This run uses the IHP SG13G2 PDK with a modified .lib file. The gates' delay, capacitance and power values were changed, so the results differ from those of the original IHP SG13G2. The other PDK files (.lef, .gds, wire RC) are unchanged.

File: src/rtl/ee354_detour_sweep.sv
// ee354_detour_sweep: N-lamp arrow-bar controller. The bar fills step by step
// toward the selected side, then blanks and repeats. A hazard request flashes
// all lamps instead. A step timer paces every state, and Run freezes the
// timer and the FSM. Done pulses for one cycle after each completed sweep.
//
//   state     | meaning
//   ----------+---------------------------------------------------------
//   IDLE      | all lamps off; direction/hazard sampled when it ends
//   SWEEP     | bar lit up to Step lamps toward the latched direction
//   FLASH_ON  | hazard flash, all lamps on
//   FLASH_OFF | hazard flash, all lamps off, then back to IDLE

module ee354_detour_sweep #(
    parameter  int N_LAMPS = 4,
    parameter  int DWELL   = 1,
    localparam int STEP_W  = $clog2(N_LAMPS + 1)
) (
    input  logic              Clk,
    input  logic              reset,
    input  logic              Run,
    input  logic              L_Rbar,
    input  logic              Hazard,
    output logic [N_LAMPS-1:0] Lamps,
    output logic              q_Idle,
    output logic              q_Sweep,
    output logic              q_FlashOn,
    output logic              q_FlashOff,
    output logic [STEP_W-1:0] Step,
    output logic              Dir,
    output logic              Done
);

    // DWELL=1 still needs a one-bit timer so the compare below stays legal.
    localparam int TMR_W = (DWELL > 1) ? $clog2(DWELL) : 1;
    localparam logic [TMR_W-1:0]  TMR_LAST  = TMR_W'(DWELL - 1);
    localparam logic [STEP_W-1:0] STEP_LAST = STEP_W'(N_LAMPS);
    localparam logic [STEP_W-1:0] STEP_ONE  = STEP_W'(1);

    localparam logic [3:0] S_IDLE      = 4'b0001;
    localparam logic [3:0] S_SWEEP     = 4'b0010;
    localparam logic [3:0] S_FLASH_ON  = 4'b0100;
    localparam logic [3:0] S_FLASH_OFF = 4'b1000;

    logic [TMR_W-1:0]  tmr;
    logic              tick;
    logic [3:0]        state_q;
    logic [3:0]        state_d;
    logic [STEP_W-1:0] step_q;
    logic [STEP_W-1:0] step_d;
    logic              dir_q;
    logic              dir_d;
    logic              done_q;
    logic              done_d;
    logic [N_LAMPS-1:0] lamps_d;

    // A tick only happens on a Run cycle, so a Run drop on the terminal
    // count suppresses that transition until Run returns.
    assign tick = Run && (tmr == TMR_LAST);

    // Step timer: counts 0..DWELL-1 while running, holds while paused.
    always_ff @(posedge Clk) begin
        if (reset) begin
            tmr <= '0;
        end else if (Run) begin
            if (tick) begin
                tmr <= '0;
            end else begin
                tmr <= tmr + 1'b1;
            end
        end
    end

    // State register together with the step index, latched direction and
    // the registered Done pulse.
    always_ff @(posedge Clk) begin
        if (reset) begin
            state_q <= S_IDLE;
            step_q  <= '0;
            dir_q   <= 1'b0;
            done_q  <= 1'b0;
        end else begin
            state_q <= state_d;
            step_q  <= step_d;
            dir_q   <= dir_d;
            done_q  <= done_d;
        end
    end

    // Next-state logic: transitions only on tick, except that any encoding
    // that is not one of the four legal one-hot codes recovers to IDLE at once.
    always_comb begin
        state_d = state_q;
        step_d  = step_q;
        dir_d   = dir_q;
        done_d  = 1'b0;
        case (state_q)
            S_IDLE: begin
                if (tick) begin
                    if (Hazard) begin
                        state_d = S_FLASH_ON;
                    end else begin
                        state_d = S_SWEEP;
                        step_d  = STEP_ONE;
                        dir_d   = L_Rbar;
                    end
                end
            end
            S_SWEEP: begin
                if (tick) begin
                    if (step_q == STEP_LAST) begin
                        state_d = S_IDLE;
                        step_d  = '0;
                        done_d  = 1'b1;
                    end else begin
                        step_d = step_q + STEP_ONE;
                    end
                end
            end
            S_FLASH_ON: begin
                if (tick) begin
                    state_d = S_FLASH_OFF;
                end
            end
            S_FLASH_OFF: begin
                if (tick) begin
                    state_d = S_IDLE;
                end
            end
            default: begin
                state_d = S_IDLE;
                step_d  = '0;
            end
        endcase
    end

    // Lamp decode from registered state only, so Lamps cannot glitch with
    // the direction or hazard inputs.
    always_comb begin
        lamps_d = '0;
        case (state_q)
            S_SWEEP: begin
                for (int i = 0; i < N_LAMPS; i++) begin
                    if (dir_q) begin
                        lamps_d[i] = (i < int'(step_q));
                    end else begin
                        lamps_d[i] = (i >= (N_LAMPS - int'(step_q)));
                    end
                end
            end
            S_FLASH_ON: begin
                lamps_d = '1;
            end
            default: begin
                lamps_d = '0;
            end
        endcase
    end

    // Output flags and registered status; exact-match flags stay all-zero
    // rather than multi-hot during the single illegal-recovery cycle.
    always_comb begin
        Lamps      = lamps_d;
        q_Idle     = (state_q == S_IDLE);
        q_Sweep    = (state_q == S_SWEEP);
        q_FlashOn  = (state_q == S_FLASH_ON);
        q_FlashOff = (state_q == S_FLASH_OFF);
        Step       = step_q;
        Dir        = dir_q;
        Done       = done_q;
    end

endmodule

File: config.mk
export PLATFORM = ihp-sg13g2
export DESIGN_NAME = ee354_detour_sweep
export DESIGN_NICKNAME = d
export VERILOG_FILES = /design/src/rtl/ee354_detour_sweep.sv
export SDC_FILE = /design/constraint.sdc
export NUM_CORES = 1
export LEC_CHECK = 0
export CELL_PAD_IN_SITES_DETAIL_PLACEMENT = 0
export CELL_PAD_IN_SITES_GLOBAL_PLACEMENT = 2
export CORE_AREA = 18 18 81 84
export DETAILED_ROUTE_END_ITERATION = 8
export DIE_AREA = 0 0 99 102
export DONT_BUFFER_PORTS = 1
export HOLD_SLACK_MARGIN = 0.03
export LIB_FILES = /design/modified/sg13g2_stdcell_typ_1p20V_25C.lib
export PLACE_DENSITY = 0.6
export SLEW_MARGIN = 40
export SYNTH_ARGS = -nofsm -noshare
export SYNTH_HDL_FRONTEND = slang
export SYNTH_SLANG_ARGS = --single-unit
File: constraint.sdc
create_clock -name Clk -period 1.7 [get_ports Clk]
set_clock_uncertainty 0.1 [all_clocks]
set_input_delay 0 -clock Clk [delete_from_list [all_inputs] [get_ports Clk]]
set_output_delay 0 -clock Clk [all_outputs]
set_load 0.01 [all_outputs]
File: ihp-sg13g2_excerpts/config.mk
# Some lines of ihp-sg13g2/config.mk
# The design's config.mk overrides what is set with ?=.
export DONT_USE_CELLS += \
sg13g2_lgcp_1 \
sg13g2_sighold \
sg13g2_slgcp_1 \
sg13g2_dfrbp_2
export MIN_ROUTING_LAYER    ?= Metal2
export MAX_ROUTING_LAYER    ?= Metal5
File: ihp-sg13g2_excerpts/tech.lef
# Some lines of ihp-sg13g2/lef/sg13g2_tech.lef
LAYER Metal1
  TYPE ROUTING ;
  DIRECTION HORIZONTAL ;
  PITCH 0.42 ;
  WIDTH 0.16 ;
END Metal1
LAYER Metal2
  TYPE ROUTING ;
  DIRECTION VERTICAL ;
  PITCH 0.48 ;
  WIDTH 0.20 ;
END Metal2
LAYER Metal3
  TYPE ROUTING ;
  DIRECTION HORIZONTAL ;
  PITCH 0.42 ;
  WIDTH 0.20 ;
END Metal3
LAYER Metal4
  TYPE ROUTING ;
  DIRECTION VERTICAL ;
  PITCH 0.48 ;
  WIDTH 0.20 ;
END Metal4
LAYER Metal5
  TYPE ROUTING ;
  DIRECTION HORIZONTAL ;
  PITCH 0.42 ;
  WIDTH 0.20 ;
END Metal5
# Some lines of ihp-sg13g2/lef/sg13g2_stdcell.lef
SITE CoreSite
  CLASS CORE ;
  SIZE 0.48 BY 3.78 ;
END CoreSite
File: ihp-sg13g2_excerpts/setRC.tcl
# Some lines of ihp-sg13g2/setRC.tcl
# kohm/um and pF/um, for estimates until the routed wires are extracted.
set_layer_rc -layer Metal2 -resistance 2.53519E-03 -capacitance 1.69121E-04
set_layer_rc -layer Metal3 -resistance 1.54329E-03 -capacitance 1.82832E-04
set_layer_rc -layer Metal4 -resistance 6.31424E-04 -capacitance 1.66454E-04
set_layer_rc -layer Metal5 -resistance 6.84051E-04 -capacitance 8.57431E-05
set_wire_rc -signal -resistance 2.07259E-03 -capacitance 1.73072E-04
set_wire_rc -clock -resistance 2.48603E-03 -capacitance 1.44812E-04
File: ihp-sg13g2_excerpts/modified/cells.lib
/* Modified .lib (not the original IHP SG13G2 values) */
/* Excerpt of the modified library that the flow read. Cells: for some kinds of gate, the type with
   the most instances after synthesis (run 1). Some cells of the worst setup path after synthesis
   (run 1) are included. Delay tables are given for some arcs of that path, cut to the rows and
   columns near its slews and loads. Where several tables fit an arc's edges, the slowest sets its
   delay; tables that set no delay on this path are left out. The other tables are samples, cut to
   their first index points. Everything else is left out. */
/* /design/modified/sg13g2_stdcell_typ_1p20V_25C.lib (modified) */
library (sg13g2_stdcell_typ_1p20V_25C) {
  delay_model : table_lookup;
  capacitive_load_unit (1,pf);
  leakage_power_unit : "1pW";
  time_unit : "1ns";
  voltage_unit : "1V";
  nom_voltage : 1.2;
  power_lut_template (POWER_7x7ds1) {
    variable_1 : input_transition_time;
    variable_2 : total_output_net_capacitance;
  }
  lu_table_template (TIMING_DELAY_7x7ds1) {
    variable_1 : input_net_transition;
    variable_2 : total_output_net_capacitance;
  }
  power_lut_template (passive_POWER_7x1ds1) {
    variable_1 : input_transition_time;
  }
  cell (sg13g2_a21o_1) {
    area : 12.7008;
    pin (X) {
      direction : "output";
      function : "((A1*A2)+B1)";
      max_capacitance : 0.3;
      timing () {
        related_pin : "A2";
        timing_sense : positive_unate;
        timing_type : combinational;
        when : "!B1";
        cell_fall (TIMING_DELAY_7x7ds1) {
          index_1 ("0.0966, 0.174");
          index_2 ("0.001, 0.0234");
          values ( \
            "0.133122, 0.198911", \
            "0.155089, 0.222268" \
          );
        }
      }
    }
    pin (A1) {
      direction : "input";
      capacitance : 0.00334262;
    }
    pin (A2) {
      direction : "input";
      capacitance : 0.00345303;
    }
    pin (B1) {
      direction : "input";
      capacitance : 0.0032369;
    }
  }
  cell (sg13g2_a21oi_1) {
    area : 9.072;
    cell_leakage_power : 90.4368;
    pin (Y) {
      direction : "output";
      function : "!((A1*A2)+B1)";
      max_capacitance : 0.3;
      internal_power () {
        related_pin : "B1";
        rise_power (POWER_7x7ds1) {
          index_1 ("0.0186, 0.0966");
          index_2 ("0.001, 0.0234, 0.039");
          values ( \
            "0.00169768, 0.0020364, 0.00200516", \
            "0.00165268, 0.00184801, 0.00188437" \
          );
        }
      }
    }
    pin (A1) {
      direction : "input";
      capacitance : 0.00370712;
    }
    pin (A2) {
      direction : "input";
      capacitance : 0.00375087;
    }
    pin (B1) {
      direction : "input";
      capacitance : 0.0035403;
    }
  }
  cell (sg13g2_a221oi_1) {
    area : 14.5152;
    pin (Y) {
      direction : "output";
      function : "!((A1*A2)+(B1*B2)+C1)";
      max_capacitance : 0.3;
      timing () {
        related_pin : "B1";
        timing_sense : negative_unate;
        timing_type : combinational;
        when : "(A1 * !A2 * B2 * !C1)";
        cell_rise (TIMING_DELAY_7x7ds1) {
          index_1 ("0.0186, 0.0966");
          index_2 ("0.001, 0.0234");
          values ( \
            "0.09639, 0.299194", \
            "0.123326, 0.32921" \
          );
        }
      }
    }
    pin (A1) {
      direction : "input";
      capacitance : 0.00364886;
    }
    pin (A2) {
      direction : "input";
      capacitance : 0.00369304;
    }
    pin (B1) {
      direction : "input";
      capacitance : 0.00359717;
    }
    pin (B2) {
      direction : "input";
      capacitance : 0.00371533;
    }
    pin (C1) {
      direction : "input";
      capacitance : 0.00351276;
    }
  }
  cell (sg13g2_and2_1) {
    area : 9.072;
    cell_leakage_power : 118.345;
    pin (X) {
      direction : "output";
      function : "(A*B)";
      max_capacitance : 0.3;
      timing () {
        related_pin : "A";
        timing_sense : positive_unate;
        timing_type : combinational;
        cell_rise (TIMING_DELAY_7x7ds1) {
          index_1 ("0.0186, 0.0966, 0.174");
          index_2 ("0.001, 0.0234, 0.039");
          values ( \
            "0.0609937, 0.124275, 0.164482", \
            "0.0906082, 0.154785, 0.194922", \
            "0.110042, 0.174979, 0.215324" \
          );
        }
      }
    }
    pin (A) {
      direction : "input";
      capacitance : 0.00284767;
    }
    pin (B) {
      direction : "input";
      capacitance : 0.00284045;
    }
  }
  cell (sg13g2_dfrbpq_1) {
    area : 48.9888;
    cell_leakage_power : 250.153;
    pin (Q) {
      direction : "output";
      function : "IQ";
      max_capacitance : 0.3;
      timing () {
        related_pin : "CLK";
        timing_sense : non_unate;
        timing_type : rising_edge;
        cell_fall (TIMING_DELAY_7x7ds1) {
          index_1 ("0.0186, 0.0966");
          index_2 ("0.0234, 0.039");
          values ( \
            "0.23003, 0.268104", \
            "0.271538, 0.309763" \
          );
        }
      }
    }
    pin (CLK) {
      direction : "input";
      capacitance : 0.00252041;
      internal_power () {
        rise_power (passive_POWER_7x1ds1) {
          index_1 ("0.0186, 0.0966, 0.174");
          values ( \
            "0.00740136, 0.00714254, 0.00716022" \
          );
        }
      }
    }
    pin (D) {
      direction : "input";
      capacitance : 0.00129185;
    }
    pin (RESET_B) {
      direction : "input";
      capacitance : 0.00462886;
    }
    ff (IQ,IQN) {
      clear : "RESET_B'";
      clocked_on : "CLK";
      next_state : "D";
    }
  }
  cell (sg13g2_inv_1) {
    area : 5.4432;
    cell_leakage_power : 28.3514;
    pin (Y) {
      direction : "output";
      function : "!(A)";
      max_capacitance : 0.3;
      timing () {
        related_pin : "A";
        timing_sense : negative_unate;
        timing_type : combinational;
        cell_rise (TIMING_DELAY_7x7ds1) {
          index_1 ("0.0186, 0.0966, 0.174");
          index_2 ("0.001, 0.0234");
          values ( \
            "0.0150122, 0.0619747", \
            "0.0290784, 0.0929867", \
            "0.0361053, 0.117552" \
          );
        }
      }
    }
    pin (A) {
      direction : "input";
      capacitance : 0.00321154;
    }
  }
  cell (sg13g2_mux2_2) {
    area : 19.9584;
    cell_leakage_power : 182.482;
    pin (X) {
      direction : "output";
      function : "(!S*A0)+(S*A1)";
      max_capacitance : 0.6;
      timing () {
        related_pin : "A0";
        timing_sense : positive_unate;
        timing_type : combinational;
        cell_rise (TIMING_DELAY_7x7ds1) {
          index_1 ("0.0186, 0.0966, 0.174");
          index_2 ("0.001, 0.0468");
          values ( \
            "0.0756096, 0.14092", \
            "0.107259, 0.172945", \
            "0.130251, 0.197317" \
          );
        }
      }
    }
    pin (A0) {
      direction : "input";
      capacitance : 0.00316017;
    }
    pin (A1) {
      direction : "input";
      capacitance : 0.00327781;
    }
    pin (S) {
      direction : "input";
      capacitance : 0.00574809;
    }
  }
  cell (sg13g2_nand2_1) {
    area : 7.2576;
    cell_leakage_power : 54.4346;
    pin (Y) {
      direction : "output";
      function : "!(A*B)";
      max_capacitance : 0.3;
    }
    pin (A) {
      direction : "input";
      capacitance : 0.0032611;
    }
    pin (B) {
      direction : "input";
      capacitance : 0.00336528;
    }
  }
  cell (sg13g2_nand2b_1) {
    area : 9.072;
    pin (Y) {
      direction : "output";
      function : "!(!A_N*B)";
      max_capacitance : 0.3;
      timing () {
        related_pin : "A_N";
        timing_sense : positive_unate;
        timing_type : combinational;
        cell_rise (TIMING_DELAY_7x7ds1) {
          index_1 ("0.0966, 0.174");
          index_2 ("0.001, 0.0234");
          values ( \
            "0.091422, 0.162089", \
            "0.113928, 0.185242" \
          );
        }
      }
    }
    pin (A_N) {
      direction : "input";
      capacitance : 0.00253366;
    }
    pin (B) {
      direction : "input";
      capacitance : 0.00341867;
    }
  }
  cell (sg13g2_nand3_1) {
    area : 9.072;
    pin (Y) {
      direction : "output";
      function : "!(A*B*C)";
      max_capacitance : 0.3;
      timing () {
        related_pin : "B";
        timing_sense : negative_unate;
        timing_type : combinational;
        cell_fall (TIMING_DELAY_7x7ds1) {
          index_1 ("0.0186, 0.0966");
          index_2 ("0.001, 0.0234");
          values ( \
            "0.0570468, 0.201848", \
            "0.084852, 0.23868" \
          );
        }
      }
    }
    pin (A) {
      direction : "input";
      capacitance : 0.00325414;
    }
    pin (B) {
      direction : "input";
      capacitance : 0.00340072;
    }
    pin (C) {
      direction : "input";
      capacitance : 0.00336646;
    }
  }
  cell (sg13g2_nor2_2) {
    area : 10.8864;
    pin (Y) {
      direction : "output";
      function : "!(A+B)";
      max_capacitance : 0.3;
      timing () {
        related_pin : "B";
        timing_sense : negative_unate;
        timing_type : combinational;
        cell_rise (TIMING_DELAY_7x7ds1) {
          index_1 ("0.0966, 0.174, 0.3294");
          index_2 ("0.001, 0.0234");
          values ( \
            "0.0412679, 0.106594", \
            "0.0497168, 0.12929", \
            "0.0614339, 0.163998" \
          );
        }
      }
    }
    pin (A) {
      direction : "input";
      capacitance : 0.00557119;
    }
    pin (B) {
      direction : "input";
      capacitance : 0.00538015;
    }
  }
  cell (sg13g2_nor2b_2) {
    area : 12.7008;
    cell_leakage_power : 94.1833;
    pin (Y) {
      direction : "output";
      function : "!(A+!B_N)";
      max_capacitance : 0.6;
    }
    pin (A) {
      direction : "input";
      capacitance : 0.00544478;
    }
    pin (B_N) {
      direction : "input";
      capacitance : 0.00257325;
    }
  }
  cell (sg13g2_o21ai_1) {
    area : 9.072;
    cell_leakage_power : 65.8528;
    pin (Y) {
      direction : "output";
      function : "!((A1+A2)*B1)";
      max_capacitance : 0.3;
      timing () {
        related_pin : "A1";
        timing_sense : negative_unate;
        timing_type : combinational;
        cell_rise (TIMING_DELAY_7x7ds1) {
          index_1 ("0.0186, 0.0966");
          index_2 ("0.001, 0.0234");
          values ( \
            "0.0487943, 0.163248", \
            "0.0696043, 0.186903" \
          );
        }
      }
      internal_power () {
        related_pin : "B1";
        rise_power (POWER_7x7ds1) {
          index_1 ("0.0186, 0.0966");
          index_2 ("0.001, 0.0234");
          values ( \
            "0.00113925, 0.00148473", \
            "0.00103608, 0.00132595" \
          );
        }
      }
    }
    pin (A1) {
      direction : "input";
      capacitance : 0.00367499;
    }
    pin (A2) {
      direction : "input";
      capacitance : 0.00364125;
    }
    pin (B1) {
      direction : "input";
      capacitance : 0.0034985;
    }
  }
  cell (sg13g2_or4_1) {
    area : 14.5152;
    cell_leakage_power : 71.9832;
    pin (X) {
      direction : "output";
      function : "(A+B+C+D)";
      max_capacitance : 0.3;
      timing () {
        related_pin : "A";
        timing_sense : positive_unate;
        timing_type : combinational;
        cell_rise (TIMING_DELAY_7x7ds1) {
          index_1 ("0.0186, 0.0966");
          index_2 ("0.001, 0.0234");
          values ( \
            "0.074305, 0.15091", \
            "0.121693, 0.19813" \
          );
        }
      }
    }
    pin (A) {
      direction : "input";
      capacitance : 0.00282076;
    }
    pin (B) {
      direction : "input";
      capacitance : 0.00272189;
    }
    pin (C) {
      direction : "input";
      capacitance : 0.00268619;
    }
    pin (D) {
      direction : "input";
      capacitance : 0.0025967;
    }
  }
  cell (sg13g2_tiehi) {
    area : 7.2576;
    cell_leakage_power : 32.517;
    pin (L_HI) {
      direction : "output";
      function : "1";
    }
  }
  cell (sg13g2_xor2_1) {
    area : 14.5152;
    cell_leakage_power : 99.8012;
    pin (X) {
      direction : "output";
      function : "(A^B)";
      max_capacitance : 0.3;
      timing () {
        related_pin : "A";
        timing_sense : non_unate;
        timing_type : combinational;
        cell_rise (TIMING_DELAY_7x7ds1) {
          index_1 ("0.0186, 0.0966");
          index_2 ("0.001, 0.0234, 0.039");
          values ( \
            "0.0734077, 0.238334, 0.351291", \
            "0.109175, 0.279709, 0.393034" \
          );
        }
      }
    }
    pin (A) {
      direction : "input";
      capacitance : 0.00586018;
    }
    pin (B) {
      direction : "input";
      capacitance : 0.00523832;
    }
  }
}
(results with the modified .lib)
Yosys cells after proc, flatten, opt, wreduce, memory -nomap -nowiden

Cells that the tools add are included.

Output and inout bits: 13
Bits of input ports: 5
Flip-flop bits (word level): 10
Word-level logic and storage cells: 57

$add $sub $neg: 3
Eq/ne operators: 11
Reductions and logical operators: 6
Mux-type cells: 19
Order comparisons: 8
Bitwise logic cells: 5

Operators with widths:

| kind                                                                                | number |
|---|---|
| 4-bit 2-to-1 mux                                                                    | 5 |
| 4-bit case mux with 4 select lines                                                  | 1 |
| 3-bit 2-to-1 mux                                                                    | 5 |
| 2-bit by 1-bit != test with 1-bit output (second input constant)                    | 5 |
| 3-bit case mux with 3 select lines                                                  | 1 |
| 3-bit by 4-bit greater-or-equal comparator with 1-bit output (first input constant) | 2 |
| 4-bit case mux with 2 select lines                                                  | 1 |
| 1-bit by 3-bit < comparator with 1-bit output (first input constant)                | 2 |
| 2-bit by 3-bit < comparator with 1-bit output (first input constant)                | 2 |
| 1-bit 2-to-1 mux                                                                    | 6 |
| 1-bit inverter                                                                      | 5 |
| 5-bit AND reduction                                                                 | 1 |
| 4-bit by 1-bit equality test with 1-bit output (second input constant)              | 1 |
| 4-bit by 2-bit equality test with 1-bit output (second input constant)              | 1 |
| 4-bit by 3-bit equality test with 1-bit output (second input constant)              | 1 |
| 4-bit equality test (second input constant)                                         | 1 |
| 1-bit by 4-bit greater-or-equal comparator with 1-bit output (first input constant) | 1 |
| 2-bit by 4-bit greater-or-equal comparator with 1-bit output (first input constant) | 1 |
| 4-bit AND reduction                                                                 | 1 |
| 3-bit by 3-bit subtractor with 4-bit output (first input constant)                  | 1 |
| 3-bit by 1-bit adder with 3-bit output (second input constant)                      | 1 |
| 3-bit equality test (second input constant)                                         | 1 |
| 3-bit AND reduction                                                                 | 1 |
| 3-bit OR reduction                                                                  | 1 |
| 4 further kinds                                                                     | 4 |

Logic depth before layout (Yosys ltp)

Gate-level depths: netlist (run 1).

Word-level depth: 4
Mapped depth: 6
Depth with buffers taken out: 6

Worst setup path before layout (run 1)

Ideal clock, no wire load.

Path type: register to register
From: register step_q[1], in the netlist Step[1]
To: register state_q[0]
Setup slack: 638 ps
Buffers on the path: 0
Stages on the path, launching flop included: 6
Required time: 1469 ps
Arrival time: 832 ps
Cells stage by stage: dfrbpq_1 -> nor2_2 -> nand3_1 -> a21o_1 -> a221oi_1 -> nand2b_1

Longest elaborated chain between the ends: 3

Ends and longest elaborated chain:

| what                                               | RTL line | source |
|---|---|---|
| from (decl)                                        | 48       | `logic [STEP_W-1:0] step_q;` |
| from (signal assigned)                             | 83       | `step_q <= step_d;` |
| 3-bit equality test                                | 110      | `if (step_q == STEP_LAST) begin` |
| 2-bit by 1-bit != test with 1-bit output (no line) | n/a      |  |
| 5-bit AND reduction (no line)                      | n/a      |  |
| to (signal assigned)                               | 82       | `state_q <= state_d;` |
| to (decl)                                          | 46       | `logic [3:0] state_q;` |

Every way passes these cells.
A chain may end at the register's enable or synchronous reset.

Worst setup path after layout (run 1)

From: register state_q[0]
To: register dir_q, in the netlist Dir

Longest elaborated chain between the ends: 2

Ends and longest elaborated chain:

| what                                           | RTL line | source |
|---|---|---|
| 4-bit by 1-bit equality test with 1-bit output | n/a      |  |
| via q_Idle                                     | 24       | `output logic q_Idle,` |
| 3-bit AND reduction (no line)                  | n/a      |  |
| to (signal assigned)                           | 84       | `dir_q <= dir_d;` |
| to (decl)                                      | 50       | `logic dir_q;` |

The timed path passes the listed nets, and every way through them passes these cells.

Use of the excerpt's cells after synthesis (run 1)

Instances and area:

| cell type        | number | total area (µm²) |
|---|---|---|
| dfrbpq_1         | 10     | 489.9 |
| o21ai_1          | 9      | 81.6 |
| a21oi_1          | 7      | 63.5 |
| nand2_1          | 5      | 36.3 |
| inv_1            | 5      | 27.2 |
| and2_1           | 4      | 36.3 |
| nor2b_2          | 3      | 38.1 |
| nand3_1          | 3      | 27.2 |
| mux2_2           | 2      | 39.9 |
| a21o_1           | 2      | 25.4 |
| nor2_2           | 2      | 21.8 |
| a221oi_1         | 1      | 14.5 |
| or4_1            | 1      | 14.5 |
| xor2_1           | 1      | 14.5 |
| nand2b_1         | 1      | 9.1 |
| tiehi            | 1      | 7.3 |
| other types (11) | 18     | 203.2 |
| total            | 75     | 1150.3 |

Slew, load and delay along the worst setup path after synthesis (run 1)

Ideal clock, no wire load.

Path type: register to register
Clock arrival at the launching flip-flop: 0.0000 ns

Arc by arc:

| cell type | arc      | edges        | input transition (ns) | load capacitance (pF) | cell delay (ns) |
|---|---|---|---|---|---|
| dfrbpq_1  | CLK to Q | rise to fall | 0.0000                | 0.0369                | 0.2531 |
| nor2_2    | B to Y   | fall to rise | 0.1308                | 0.0141                | 0.0870 |
| nand3_1   | B to Y   | rise to fall | 0.0742                | 0.0093                | 0.1332 |
| a21o_1    | A2 to X  | fall to fall | 0.1260                | 0.0036                | 0.1492 |
| a221oi_1  | B1 to Y  | fall to rise | 0.0308                | 0.0026                | 0.1148 |
| nand2b_1  | A_N to Y | rise to rise | 0.1044                | 0.0013                | 0.0946 |

Arrival time: 0.8318 ns
Required time: 1.4694 ns
Setup slack: 0.6376 ns

(results with the modified .lib)
==> results.txt, run 1 <==
----------------------------------------------------
[Synth]
  Gate Count Post-Synth ... 75
  Post-synthesis register bit count ... 10
  Area of the mapped netlist ... 0.00115 mm2
  Average instance area after synthesis ... about 15 um2
  Yosys warnings ... 1
  Count of different cell masters after synthesis ... 27
  Sequential cell area fraction in the yosys report ... 0.426

[Final layout]
  Fraction of layout cells with a size suffix above 1 ... 0.163
  N_diodes ... 0
  Filler cell count in the final layout ... ~290
  Area Growth Syn to Fin ... 14.4%
  Post-layout net count ... between 90 and 100
  Final cell count without fillers ... 92

[STA]
  Share of the clock period used by the worst path after layout ... 0.837
  Number of max-slew violations in the final report ... 0
  Fmax achieved ... about 700 MHz
  Fin. Hold Viols ... 0
  Slew at the pin closest to its max-slew limit ... roughly 0.23 ns
  Min Tclk post-route ... 1.42 ns
  Setup Total Neg Slack ... 0 ns
  Unrepaired setup endpoints after global routing ... false
  Relative max-transition margin ... 0.909
  # setup viols final ... 0
  Max-fanout violation count ... 0

[Pwr]
  Reg power frac ... 0.607
  Switching pwr ... between 0.1 and 0.15 mW
  Cell-internal power ... around 0.28 mW
  Combinational share of power ... 0.183
  Worst supply voltage drop on vdd ... 0.930 mV
  Lkg Pwr ... about 95 nW
  Power per Cell Area ... 291 mW/mm2
  Power share of the clock group ... 0.210
  Switching fraction of total power ... 0.276

[Floorplanning]
  Die Y ... between 100 and 150 um
  Horizontal extent of the die ... 99 um
  Site row count ... 17
  Core area ... between 0.004 and 0.005 mm2
  I/O pin total ... 18
  Starting density of the core ... 0.287
  # Taps ... 0
  Die area ... a little over 0.01 mm2

[Run]
  Total of max-cap violations ... 0

[Critical path]
  Highest fanout seen on the critical path ... 5
  Master of the slowest instance on the critical path ... sg13g2_dlygate4sd3_1
  Slack of the worst reg-to-reg path ... between 0.2 and 0.3 ns
  Worst Path Class, Setup ... register to register
  CP startpoint kind ... register
  Largest stage delay on the critical path ... between 0.2 and 0.3 ns
  Crit path buffers/inverters ... 1
  Crit-path leading delay family ... simple AND/OR/NAND/NOR gates
  Worst-path cell chain ... nor2b_2, and2_1, nand3b_1, mux2_1, nor2b_1, dlygate4sd3_1
  Data required time of the critical path ... 1.60 ns
  Critical path endpoint category ... register
  Arrival time at the worst endpoint ... roughly 1.3 ns

[Global route]
  GR Overflow Total ... 0
  First-pass GRT wire length ... roughly 3.7 mm
  Total GRT Usage ... 0.0367
  Maximum number of pins on one net before global-route repair ... 11
  Vias in the first global route ... 576
  Antenna violations before repair ... 0

[Route]
  Detailed-router iteration count before antenna repair ... 4
  Via density ... ~6
  Post-route DRC ... 0
  Antenna viol nets, final ... 0
  Number of vias after detailed routing ... between 500 and 600
  Detail-routed net length per standard cell ... 26.7 um
  Number of design-rule violations left by the first detailed-router iteration ... roughly 60
  Post-Route WL ... 2.46 mm

[Place]
  Final estimated routing congestion in global placement ... around 0.48
  Count of buffers inserted at the top-level ports ... 0
  HPWL after detailed placement ... ~1.8 mm
  DP Cell Count ... 84

[Clocking]
  Sinks on the clock net ... 10
  H-Tree Level Count ... 1
  Number of clock buffers inserted by TritonCTS ... 3
  Root buffer cell ... sg13g2_buf_2
  TritonCTS clock tree ... built
  Clock-pin slew of the registers on the worst-case setup and hold paths ... approximately 0.050 ns
  Resize count post-CTS ... 0
  Buffer levels on the longest clock path ... 2
  Clock Latency Late Sink ... 0.12 ns

[Min path]
  Class of the worst hold path ... input port to register

[Run status]
  Run status ... completed

----------------------------------------------------
==> power groups by stage <==
stage	registers [mW]	logic [mW]	clock network, mW
after floorplan	0.232	0.0509	0
after global placement	0.236	0.0649	0
after detailed placement	0.235	0.0623	0
after CTS	0.233	0.0705	0.0881
after global routing	0.234	0.0800	0.0978
final	0.232	0.0702	0.0803
==> Yosys cell counts <==
cell type | number | area [um2]
sg13g2_dfrbpq_1 | 10 | 490
sg13g2_nor2b_1 | 3 | 27.2
sg13g2_nand4_1 | 1 | 10.9
sg13g2_nor3_1 | 3 | 27.2
sg13g2_a21o_1 | 2 | 25.4
sg13g2_nand2_1 | 5 | 36.3
sg13g2_nand2b_2 | 1 | 14.5
sg13g2_inv_1 | 5 | 27.2
sg13g2_nand3b_1 | 1 | 12.7
sg13g2_nor2_1 | 2 | 14.5
sg13g2_a21oi_1 | 7 | 63.5
sg13g2_nand2b_1 | 1 | 9.07
sg13g2_tiehi | 1 | 7.26
sg13g2_inv_2 | 1 | 7.26
sg13g2_nand2_2 | 1 | 10.9
sg13g2_mux2_2 | 2 | 39.9
sg13g2_xor2_1 | 1 | 14.5
sg13g2_or4_1 | 1 | 14.5
sg13g2_and2_1 | 4 | 36.3
sg13g2_nand3_1 | 3 | 27.2
sg13g2_nor2_2 | 2 | 21.8
sg13g2_a21oi_2 | 2 | 29.0
sg13g2_and3_1 | 1 | 12.7
sg13g2_mux2_1 | 2 | 36.3
sg13g2_a221oi_1 | 1 | 14.5
sg13g2_o21ai_1 | 9 | 81.6
sg13g2_nor2b_2 | 3 | 38.1
==> sequential cells by signal, indices dropped and copies added, names as in the netlist <==
name,count
Dir,1
Done,1
Step,3
state_q,4
tmr,1
==> per-layer routing <==
| metal | vias up | routed length, um | track usage |
|---|---|---|---|
| Metal1 | 292 | - | - |
| Metal4 | 0 | 58 | 0 |
| Metal2 | 261 | 1160 | 0.0851 |
| Metal3 | 8 | 1240 | 0.0635 |
| Metal5 | - | 0 | 0 |
==> cell usage in the layout (no fill, tap or decap) <==
cell and instances:
sg13g2_xor2_1 1, sg13g2_o21ai_1 9, sg13g2_dfrbpq_1 10, sg13g2_nand2b_1 1
sg13g2_nand2b_2 1, sg13g2_nor3_1 3, sg13g2_nand3_1 3, sg13g2_a21o_1 2
sg13g2_mux2_2 2, sg13g2_a21oi_2 2, sg13g2_a221oi_1 1, sg13g2_and3_1 1
sg13g2_a21oi_1 7, sg13g2_mux2_1 2, sg13g2_nor2_2 2, sg13g2_or4_1 1
sg13g2_dlygate4sd3_1 4, sg13g2_and2_1 4, sg13g2_buf_2 3, sg13g2_nand2_2 1
sg13g2_inv_1 5, sg13g2_nor2b_1 3, sg13g2_nor2b_2 3, sg13g2_buf_1 1
sg13g2_nand3b_1 1, sg13g2_tiehi 10, sg13g2_nor2_1 2, sg13g2_inv_2 1
sg13g2_nand4_1 1, sg13g2_nand2_1 5
==> cells by family after synthesis <==
| logic type | count (synthesis) | share of synthesized area |
|---|---|---|
| multiplexers | 4 | 0.0662 |
| buffers and inverters | 6 | 0.0300 |
| AO/OA/AOI/OAI | 21 | 0.186 |
| XOR/XNOR | 1 | 0.0126 |
| AND/OR/NAND/NOR | 32 | 0.273 |
| flip-flops | 10 | 0.426 |
| other | 1 | 0.00631 |
==> worst paths after layout <==
check / from / end / cells past startpoint
worst max register to register: state_q[0] / Dir / 6
worst max-delay path: state_q[0] / Dir / 6
worst min-delay path: Run / state_q[0] / 3
worst min register to register: tmr / tmr / 2
==> stage by stage <==
step	power, mW	setup slack [ns]	cell area (um2)	hold WS, ns	utilization
after floorplan	0.283	0.638	1220	-0.0482	-
after global placement	0.301	0.455	1220	-0.0419	0.303
after detailed placement	0.298	0.513	1220	-0.0420	0.303
after CTS	0.391	0.255	1310	0.0303	0.326
after global routing	0.412	0.168	1320	0.0493	0.328
final	0.383	0.277	1320	0.0439	0.328
==> layout make-up <==
cell class / count / area (um2) / area share
Sequential cell: 10 / 490 / 0.372
Tie cell: 10 / 72.6 / 0.0552
Multi-Input combinational cell: 58 / 619 / 0.470
Inverter: 6 / 34.5 / 0.0262
Timing Repair Buffer: 5 / 72.6 / 0.0552
Clock buffer: 3 / 27.2 / 0.0207
==> timing repair <==
item	in CTS	in global routing
setup buffers	0	0
hold buffers	4	0
endpoints found under the hold margin	10	0
==> worst min-delay path, stage by stage <==
cell             delay [ns]
sg13g2_nand2b_2        0.07
sg13g2_a21oi_1         0.09
sg13g2_nand2b_1        0.04
No activity file was read; power rests on OpenSTA's default activity.
==> run 2, diff against run 1 <==
--- a/config.mk
+++ b/config.mk
@@ -5,15 +5,15 @@
 export SDC_FILE = /design/constraint.sdc
 export NUM_CORES = 1
 export LEC_CHECK = 0
+export ABC_AREA = 1
 export CELL_PAD_IN_SITES_DETAIL_PLACEMENT = 0
 export CELL_PAD_IN_SITES_GLOBAL_PLACEMENT = 2
-export CORE_AREA = 18 18 81 84
+export CORE_UTILIZATION = 32
 export DETAILED_ROUTE_END_ITERATION = 8
-export DIE_AREA = 0 0 99 102
 export DONT_BUFFER_PORTS = 1
 export HOLD_SLACK_MARGIN = 0.03
 export LIB_FILES = /design/modified/sg13g2_stdcell_typ_1p20V_25C.lib
-export PLACE_DENSITY = 0.6
+export PLACE_DENSITY = 0.71
 export SLEW_MARGIN = 40
 export SYNTH_ARGS = -nofsm -noshare
 export SYNTH_HDL_FRONTEND = slang
==> constraint.sdc (replaced) <==
create_clock -name Clk -period 1.3 [get_ports Clk]
set_clock_uncertainty 0.1 [all_clocks]
set_input_delay 0 -clock Clk [delete_from_list [all_inputs] [get_ports Clk]]
set_output_delay 0 -clock Clk [all_outputs]
set_load 0.01 [all_outputs]
(results with the modified .lib)
==> run 2 against run 1 <==
  * Sequential power rose by 75%
  * Design area rose by 7.3%
  * Via count increased by 11%
  * Power rose by 130%
  * Global-route usage grew 0.17 points
  * First-iteration DRC count down 84%
  * Routed wire length decreased by 6.6%
  * Cell count up 28%
  * Register-to-register slack about the same
  * Non-clock buffer count fell by 1
  * Worst setup slack improved by 0.0028 ns
  * Critical path depth rose by 2
  * Critical path type unchanged
  * Critical endpoint is now state_q[1]
  * Highest routed layer unchanged
==> results.txt, run 2 <==
----------------------------------------------------
[Run status]
  Run status ... completed

[Clocking]
  Resize count post-CTS ... 0
  Number of clock buffers inserted by TritonCTS ... 3
  Root buffer cell ... sg13g2_buf_2
  Sinks on the clock net ... 10
  Clock Latency Late Sink ... between 0.1 and 0.15 ns
  TritonCTS clock tree ... built
  Buffer levels on the longest clock path ... 2
  Clock-pin slew of the registers on the worst-case setup and hold paths ... around 0.04 ns
  Setup Fix Bufs, Post-CTS ... 0
  H-Tree Level Count ... 1

[Route]
  Antenna viol nets, final ... 0
  Post-route DRC ... 0
  Post-Route WL ... approximately 2.3 mm
  Number of design-rule violations left by the first detailed-router iteration ... 10
  Detailed-router iteration count before antenna repair ... 4
  Number of vias after detailed routing ... roughly 620
  Detail-routed net length per standard cell ... 19.5 um
  Via density ... approximately 5.3

[Floorplanning]
  # Taps ... 0
  Die area ... ~0.0095 mm2
  Site row count ... 16
  Die Y ... 97.6 um
  Starting density of the core ... 0.335
  Core area ... 0.00374 mm2
  Horizontal extent of the die ... between 90 and 100 um
  I/O pin total ... 18

[Critical path]
  Highest fanout seen on the critical path ... 8
  Data required time of the critical path ... ~1.2 ns
  Critical path endpoint category ... register
  Arrival time at the worst endpoint ... between 0.9 and 1 ns
  Slack of the worst reg-to-reg path ... ~0.28 ns
  CP startpoint kind ... register
  Worst Path Class, Setup ... register to register

[Global route]
  Vias in the first global route ... ~660
  Total GRT Usage ... 0.0384
  Antenna violations before repair ... 0
  Maximum number of pins on one net before global-route repair ... 9
  First-pass GRT wire length ... around 3.9 mm
  GR Overflow Total ... 0

[STA]
  Number of max-slew violations in the final report ... 0
  Fin. Hold Viols ... 0
  Fmax achieved ... about 980 MHz
  Worst hold slack after final layout ... about 0.12 ns
  Max-fanout violation count ... 0
  Slew at the pin closest to its max-slew limit ... ~0.19 ns
  Min Tclk post-route ... between 1 and 1.5 ns
  Unrepaired setup endpoints after global routing ... false
  Relative max-transition margin ... 0.925
  # setup viols final ... 0
  Setup Total Neg Slack ... 0 ns
  Share of the clock period used by the worst path after layout ... 0.785

[Synth]
  Commonest cells in the netlist ... 18 x sg13g2_inv_1, 17 x sg13g2_nor2_1, 13 x sg13g2_nor3_1
  Yosys warnings ... 1
  Gate Count Post-Synth ... about 100
  Area of the mapped netlist ... about 0.0013 mm2
  Area share of the largest cell type after synthesis ... 0.391
  Ranking of synthesized cells by area ... sg13g2_dfrbpq_1 39%, sg13g2_nor2_1 9.8%, sg13g2_nor3_1 9.4%
  Average instance area after synthesis ... between 10 and 15 um2
  Leading register cell type out of synthesis ... sg13g2_dfrbpq_1
  Count of different cell masters after synthesis ... 16
  Post-synthesis register bit count ... 10
  Sequential cell area fraction in the yosys report ... 0.391
  Top-count cell post-synth ... sg13g2_inv_1
  Area leader, netlist ... sg13g2_dfrbpq_1

[Final layout]
  Leading cell type in the layout, fill and taps excluded ... sg13g2_inv_1
  Max FFs per register ... 4
  Fraction of layout cells with a size suffix above 1 ... 0.161
  Area Growth Syn to Fin ... 12.6%
  Top library cells by usage in the layout, fill and taps aside ... 18 x sg13g2_inv_1, 17 x sg13g2_nor2_1, 13 x sg13g2_nor3_1, 10 x sg13g2_dfrbpq_1, 10 x sg13g2_tiehi
  Largest Register ... state_q
  N_diodes ... 0
  Post-layout net count ... 125

[Pwr]
  Combinational share of power ... 0.408
  Power share of the clock group ... 0.122
  Cell-internal power ... approximately 0.47 mW
  Reg power frac ... 0.471
  Switching fraction of total power ... 0.452
  Lkg Pwr ... slightly above 80 nW
  Worst supply voltage drop on vdd ... 4.81 mV
  Switching pwr ... between 0.3 and 0.4 mW
  Final total power ... roughly 0.87 mW
  Power per Cell Area ... a little over 600 mW/mm2

[Min path]
  Class of the worst hold path ... input port to register

[Place]
  HPWL after detailed placement ... about 1.9 mm
  Count of buffers inserted at the top-level ports ... 0
  Final estimated routing congestion in global placement ... 0.477

[Run]
  Total of max-cap violations ... 0

----------------------------------------------------
run 2: worst max-delay path, cell delays in order, from the launching register on:
cell	delay [ns]
sg13g2_dfrbpq_1	0.23
sg13g2_inv_1	0.05
sg13g2_nor2_2	0.06
sg13g2_nand2_2	0.15
sg13g2_nor2_2	0.08
sg13g2_nor2_2	0.06
sg13g2_nor3_1	0.09
sg13g2_nor2_1	0.04
sg13g2_nor2_1	0.03
run 2: cell families (layout without fill, tap and decap cells):
logic type	after synthesis	after routing	share of synthesized area
other	1	10	0.00579
DFF	10	10	0.391
and+or+nand+nor	58	58	0.417
AOI/OAI and AO/OA	13	13	0.0941
buffers and inverters	20	27	0.0926
run 2: power by group through the flow:
stage | Sequential [mW] | Clock [mW] | Combinational [mW]
6_report | 0.407 | 0.105 | 0.353
5_1_grt | 0.417 | 0.128 | 0.422
4_1_cts | 0.410 | 0.111 | 0.355
3_5_place_dp | 0.413 | 0 | 0.344
3_3_place_gp | 0.412 | 0 | 0.351
2_1_floorplan | 0.393 | 0 | 0.284
run 2: cell type report:
cell class | instances | area (um2)
timing repair buffer | 4 | 65.3
sequential | 10 | 490
inverter | 20 | 116
clock buffer | 3 | 27.2
tie | 10 | 72.6
multi-input combinational | 71 | 640
fill | 253 | 2330
run 2: metal layers:
layer | GRT usage | wire (um) | vias to the layer above | share of wire
Metal1 | - | - | 351 | -
Metal4 | 0 | 2 | 0 | 0.00087
Metal3 | 0.0610 | 1060 | 2 | 0.46
Metal5 | 0 | 0 | - | 0
Metal2 | 0.0973 | 1230 | 271 | 0.54
run 2: worst paths after layout:
check,startpoint,end,cells after the start
worst min-delay path,Run,tmr,2
worst max-delay path,state_q[1],state_q[1],8
worst min register to register,tmr,tmr,2
worst max register to register,state_q[1],state_q[1],8
run 2: stage by stage:
step | utilization | instances | instance area, um2 | setup slack [ns]
floorplan | - | 111 | 1320 | 0.427
global placement | 0.352 | 111 | 1320 | 0.243
finish | 0.377 | 118 | 1410 | 0.280
global route | 0.377 | 118 | 1410 | 0.166
detailed placement | 0.352 | 111 | 1320 | 0.279
CTS | 0.377 | 118 | 1410 | 0.256
run 2: repair_timing:
| item | CTS | global route |
|---|---|---|
| hold endpoints to repair | 10 | 0 |
| setup endpoints to repair | 0 | 0 |
| hold buffers | 4 | 0 |
==> run 3, diff against run 2 <==
==> constraint.sdc (replaced) <==
create_clock -name Clk -period 0.89 [get_ports Clk]
set_clock_uncertainty 0.1 [all_clocks]
set_input_delay 0 -clock Clk [delete_from_list [all_inputs] [get_ports Clk]]
set_output_delay 0 -clock Clk [all_outputs]
set_load 0.01 [all_outputs]
(results with the modified .lib)
==> run 3 against run 2 <==
  * The flow now finishes with violations (hold timing, setup timing)
  * Clock-buffer cell count unchanged
  * Register-to-register slack got worse by 0.36 ns
  * Largest cell class unchanged
  * Design area increased by 30%
  * Non-clock buffer count increased by 37
  * Worst setup slack got worse by 0.36 ns
  * Sequential power increased by 35%
  * Routed wire length increased by 20%
  * Combinational power increased by 140%
  * Highest routed layer unchanged
  * Via count increased by 21%
==> results.txt, run 3 (synthesized netlist as in run 2, its figures left out) <==
----------------------------------------------------
[Min path]
  Hold path cells ... 1
  Startpoint of the lowest-slack hold path ... reset
  Hold path endpoint ... Step[1]
  Class of the worst hold path ... input port to register

[Route]
  Post-Route WL ... around 2.8 mm
  Number of vias after detailed routing ... between 700 and 800
  Detail-routed net length per standard cell ... ~18 um
  Detailed-router iteration count before antenna repair ... 4
  Antenna viol nets, final ... 0
  Via density ... between 4 and 5
  Post-route DRC ... 0
  Number of design-rule violations left by the first detailed-router iteration ... 31

[Global route]
  Vias in the first global route ... between 700 and 800
  First-pass GRT wire length ... ~4.5 mm
  GR Overflow Total ... 0
  Total GRT Usage ... 0.0438
  Antenna violations before repair ... 0
  Maximum number of pins on one net before global-route repair ... 9

[Place]
  Dpl cell area ... 0.00150 mm2
  Final estimated routing congestion in global placement ... 0.477
  DP Cell Count ... 135
  HPWL after detailed placement ... 2.16 mm
  Setup slack at placement ... -0.0548 ns
  Count of buffers inserted at the top-level ports ... 0

[Run]
  Total of max-cap violations ... 0

[Clocking]
  Clock-pin slew of the registers on the worst-case setup and hold paths ... approximately 0.040 ns
  Number of clock buffers inserted by TritonCTS ... 3
  Clock Latency Late Sink ... approximately 0.12 ns
  TritonCTS clock tree ... built
  Root buffer cell ... sg13g2_buf_2
  Buffer levels on the longest clock path ... 2
  Post-CTS Hold Fix Bufs ... 5
  H-Tree Level Count ... 1
  Sinks on the clock net ... 10

[STA]
  # setup viols final ... 10
  Number of max-slew violations in the final report ... 0
  Relative max-transition margin ... 0.929
  Unrepaired setup endpoints after global routing ... true
  Fin. Hold Viols ... 6
  Smallest setup slack after layout ... -0.0758 ns
  Share of the clock period used by the worst path after layout ... 1.09
  Worst hold slack after final layout ... -0.169 ns
  Max-fanout violation count ... 0
  Fmax achieved ... around 1000 MHz
  Slew at the pin closest to its max-slew limit ... 0.179 ns
  Min Tclk post-route ... 0.966 ns

[Final layout]
  Post-layout net count ... between 150 and 200
  Top library cells by usage in the layout, fill and taps aside ... 24 x sg13g2_buf_1, 14 x sg13g2_nor2_1, 13 x sg13g2_inv_1, 13 x sg13g2_buf_2, 12 x sg13g2_nor2_2
  Max FFs per register ... 4
  Area Growth Syn to Fin ... 46.2%
  Final cell count without fillers ... about 160
  Fraction of layout cells with a size suffix above 1 ... 0.342
  Largest Register ... state_q
  Leading cell type in the layout, fill and taps excluded ... sg13g2_buf_1
  Fin area ... between 0.0015 and 0.002 mm2
  N_diodes ... 0

[Pwr]
  Lkg Pwr ... 70.7 nW
  Power share of the clock group ... 0.097
  Cell-internal power ... 0.838 mW
  Switching fraction of total power ... 0.453
  Worst supply voltage drop on vdd ... 5.26 mV
  Switching pwr ... slightly below 0.7 mW
  Combinational share of power ... 0.543
  Power per Cell Area ... ~840 mW/mm2
  Reg power frac ... 0.359

[Critical path]
  Startpoint of the most critical setup path ... state_q[1]
  CP startpoint kind ... register
  Data required time of the critical path ... about 0.78 ns
  Capture point of the worst reg-to-reg path ... state_q[3]
  Highest fanout seen on the critical path ... 6
  Critical path endpoint category ... register
  Start of the worst register-to-register path ... state_q[1]
  Arrival time at the worst endpoint ... roughly 0.85 ns
  Worst reg-to-reg path cell count ... 9
  Worst Path Class, Setup ... register to register
  Slack of the worst reg-to-reg path ... -0.08 ns

[Floorplanning]
  Horizontal extent of the die ... 97.6 um
  # Taps ... 0
  Die area ... ~0.0095 mm2
  Site row count ... 16
  Die Y ... around 98 um
  I/O pin total ... 18
  Core area ... ~0.0037 mm2
  Starting density of the core ... 0.335

[Run status]
  Violations in the final reports ... hold timing, setup timing
  Run status ... finished, violations left

----------------------------------------------------
run 3: worst max path at each step:
stage	end	slack, ns
3_5_place_dp	Step[2]	-0.05
2_1_floorplan	state_q[1]	0.02
6_report	state_q[3]	-0.08
5_1_grt	state_q[3]	-0.13
4_1_cts	Step[2]	-0.02
3_3_place_gp	Step[2]	-0.04
run 3: power by group through the flow:
stage / sequential, mW / clock (mW) / combinational, mW
2_1_floorplan: 0.573 / 0 / 0.415
3_3_place_gp: 0.548 / 0 / 0.678
3_5_place_dp: 0.551 / 0 / 0.680
4_1_cts: 0.550 / 0.157 / 0.771
5_1_grt: 0.559 / 0.180 / 0.945
6_report: 0.551 / 0.149 / 0.833
run 3: layout make-up:
type                       instances  area [um2]
sequential                        10         497
inverter                          20         125
fill                             252        1910
tie                               10        72.6
clock buffer                       3        27.2
multi-input combinational         71         717
timing repair buffer              41         394
run 3: stage by stage:
stage | util | total power [mW] | TNS, ns | hold WS (ns)
after global routing | 0.489 | 1.68 | -1.25 | -0.184
after global placement | 0.401 | 1.23 | -0.0576 | -0.0417
after floorplan | - | 0.989 | 0 | -0.0457
after CTS | 0.454 | 1.48 | -0.127 | -0.173
final | 0.489 | 1.53 | -0.420 | -0.169
after detailed placement | 0.401 | 1.23 | -0.202 | -0.0376
run 3: what timing repair did:
action / in CTS / in global routing
setup endpoints to repair: 13 / 14
endpoints found under the hold margin: 10 / 6
gates cloned: 0 / 0
resized for setup: 16 / 18
pin swaps: 9 / 9
setup buffers: 6 / 6
run 3: layer usage:
layer,routed length [um],vias to the layer above,part of all wire,global-route usage
Metal3,1100,20,0.40,0.0668
Metal4,65,0,0.024,0
Metal2,1600,311,0.58,0.115
Metal5,0,-,0,0
Metal1,-,424,-,-
run 3: worst max-delay path, cell delays in order, from the launching register on:
cell	delay, ns
sg13g2_dfrbpq_2	0.22
sg13g2_inv_2	0.03
sg13g2_nor2_2	0.06
sg13g2_nand2_2	0.09
sg13g2_buf_1	0.07
sg13g2_nor2_2	0.05
sg13g2_nor2_2	0.06
sg13g2_nor3_1	0.09
sg13g2_nor2_1	0.04
sg13g2_nor2_1	0.05
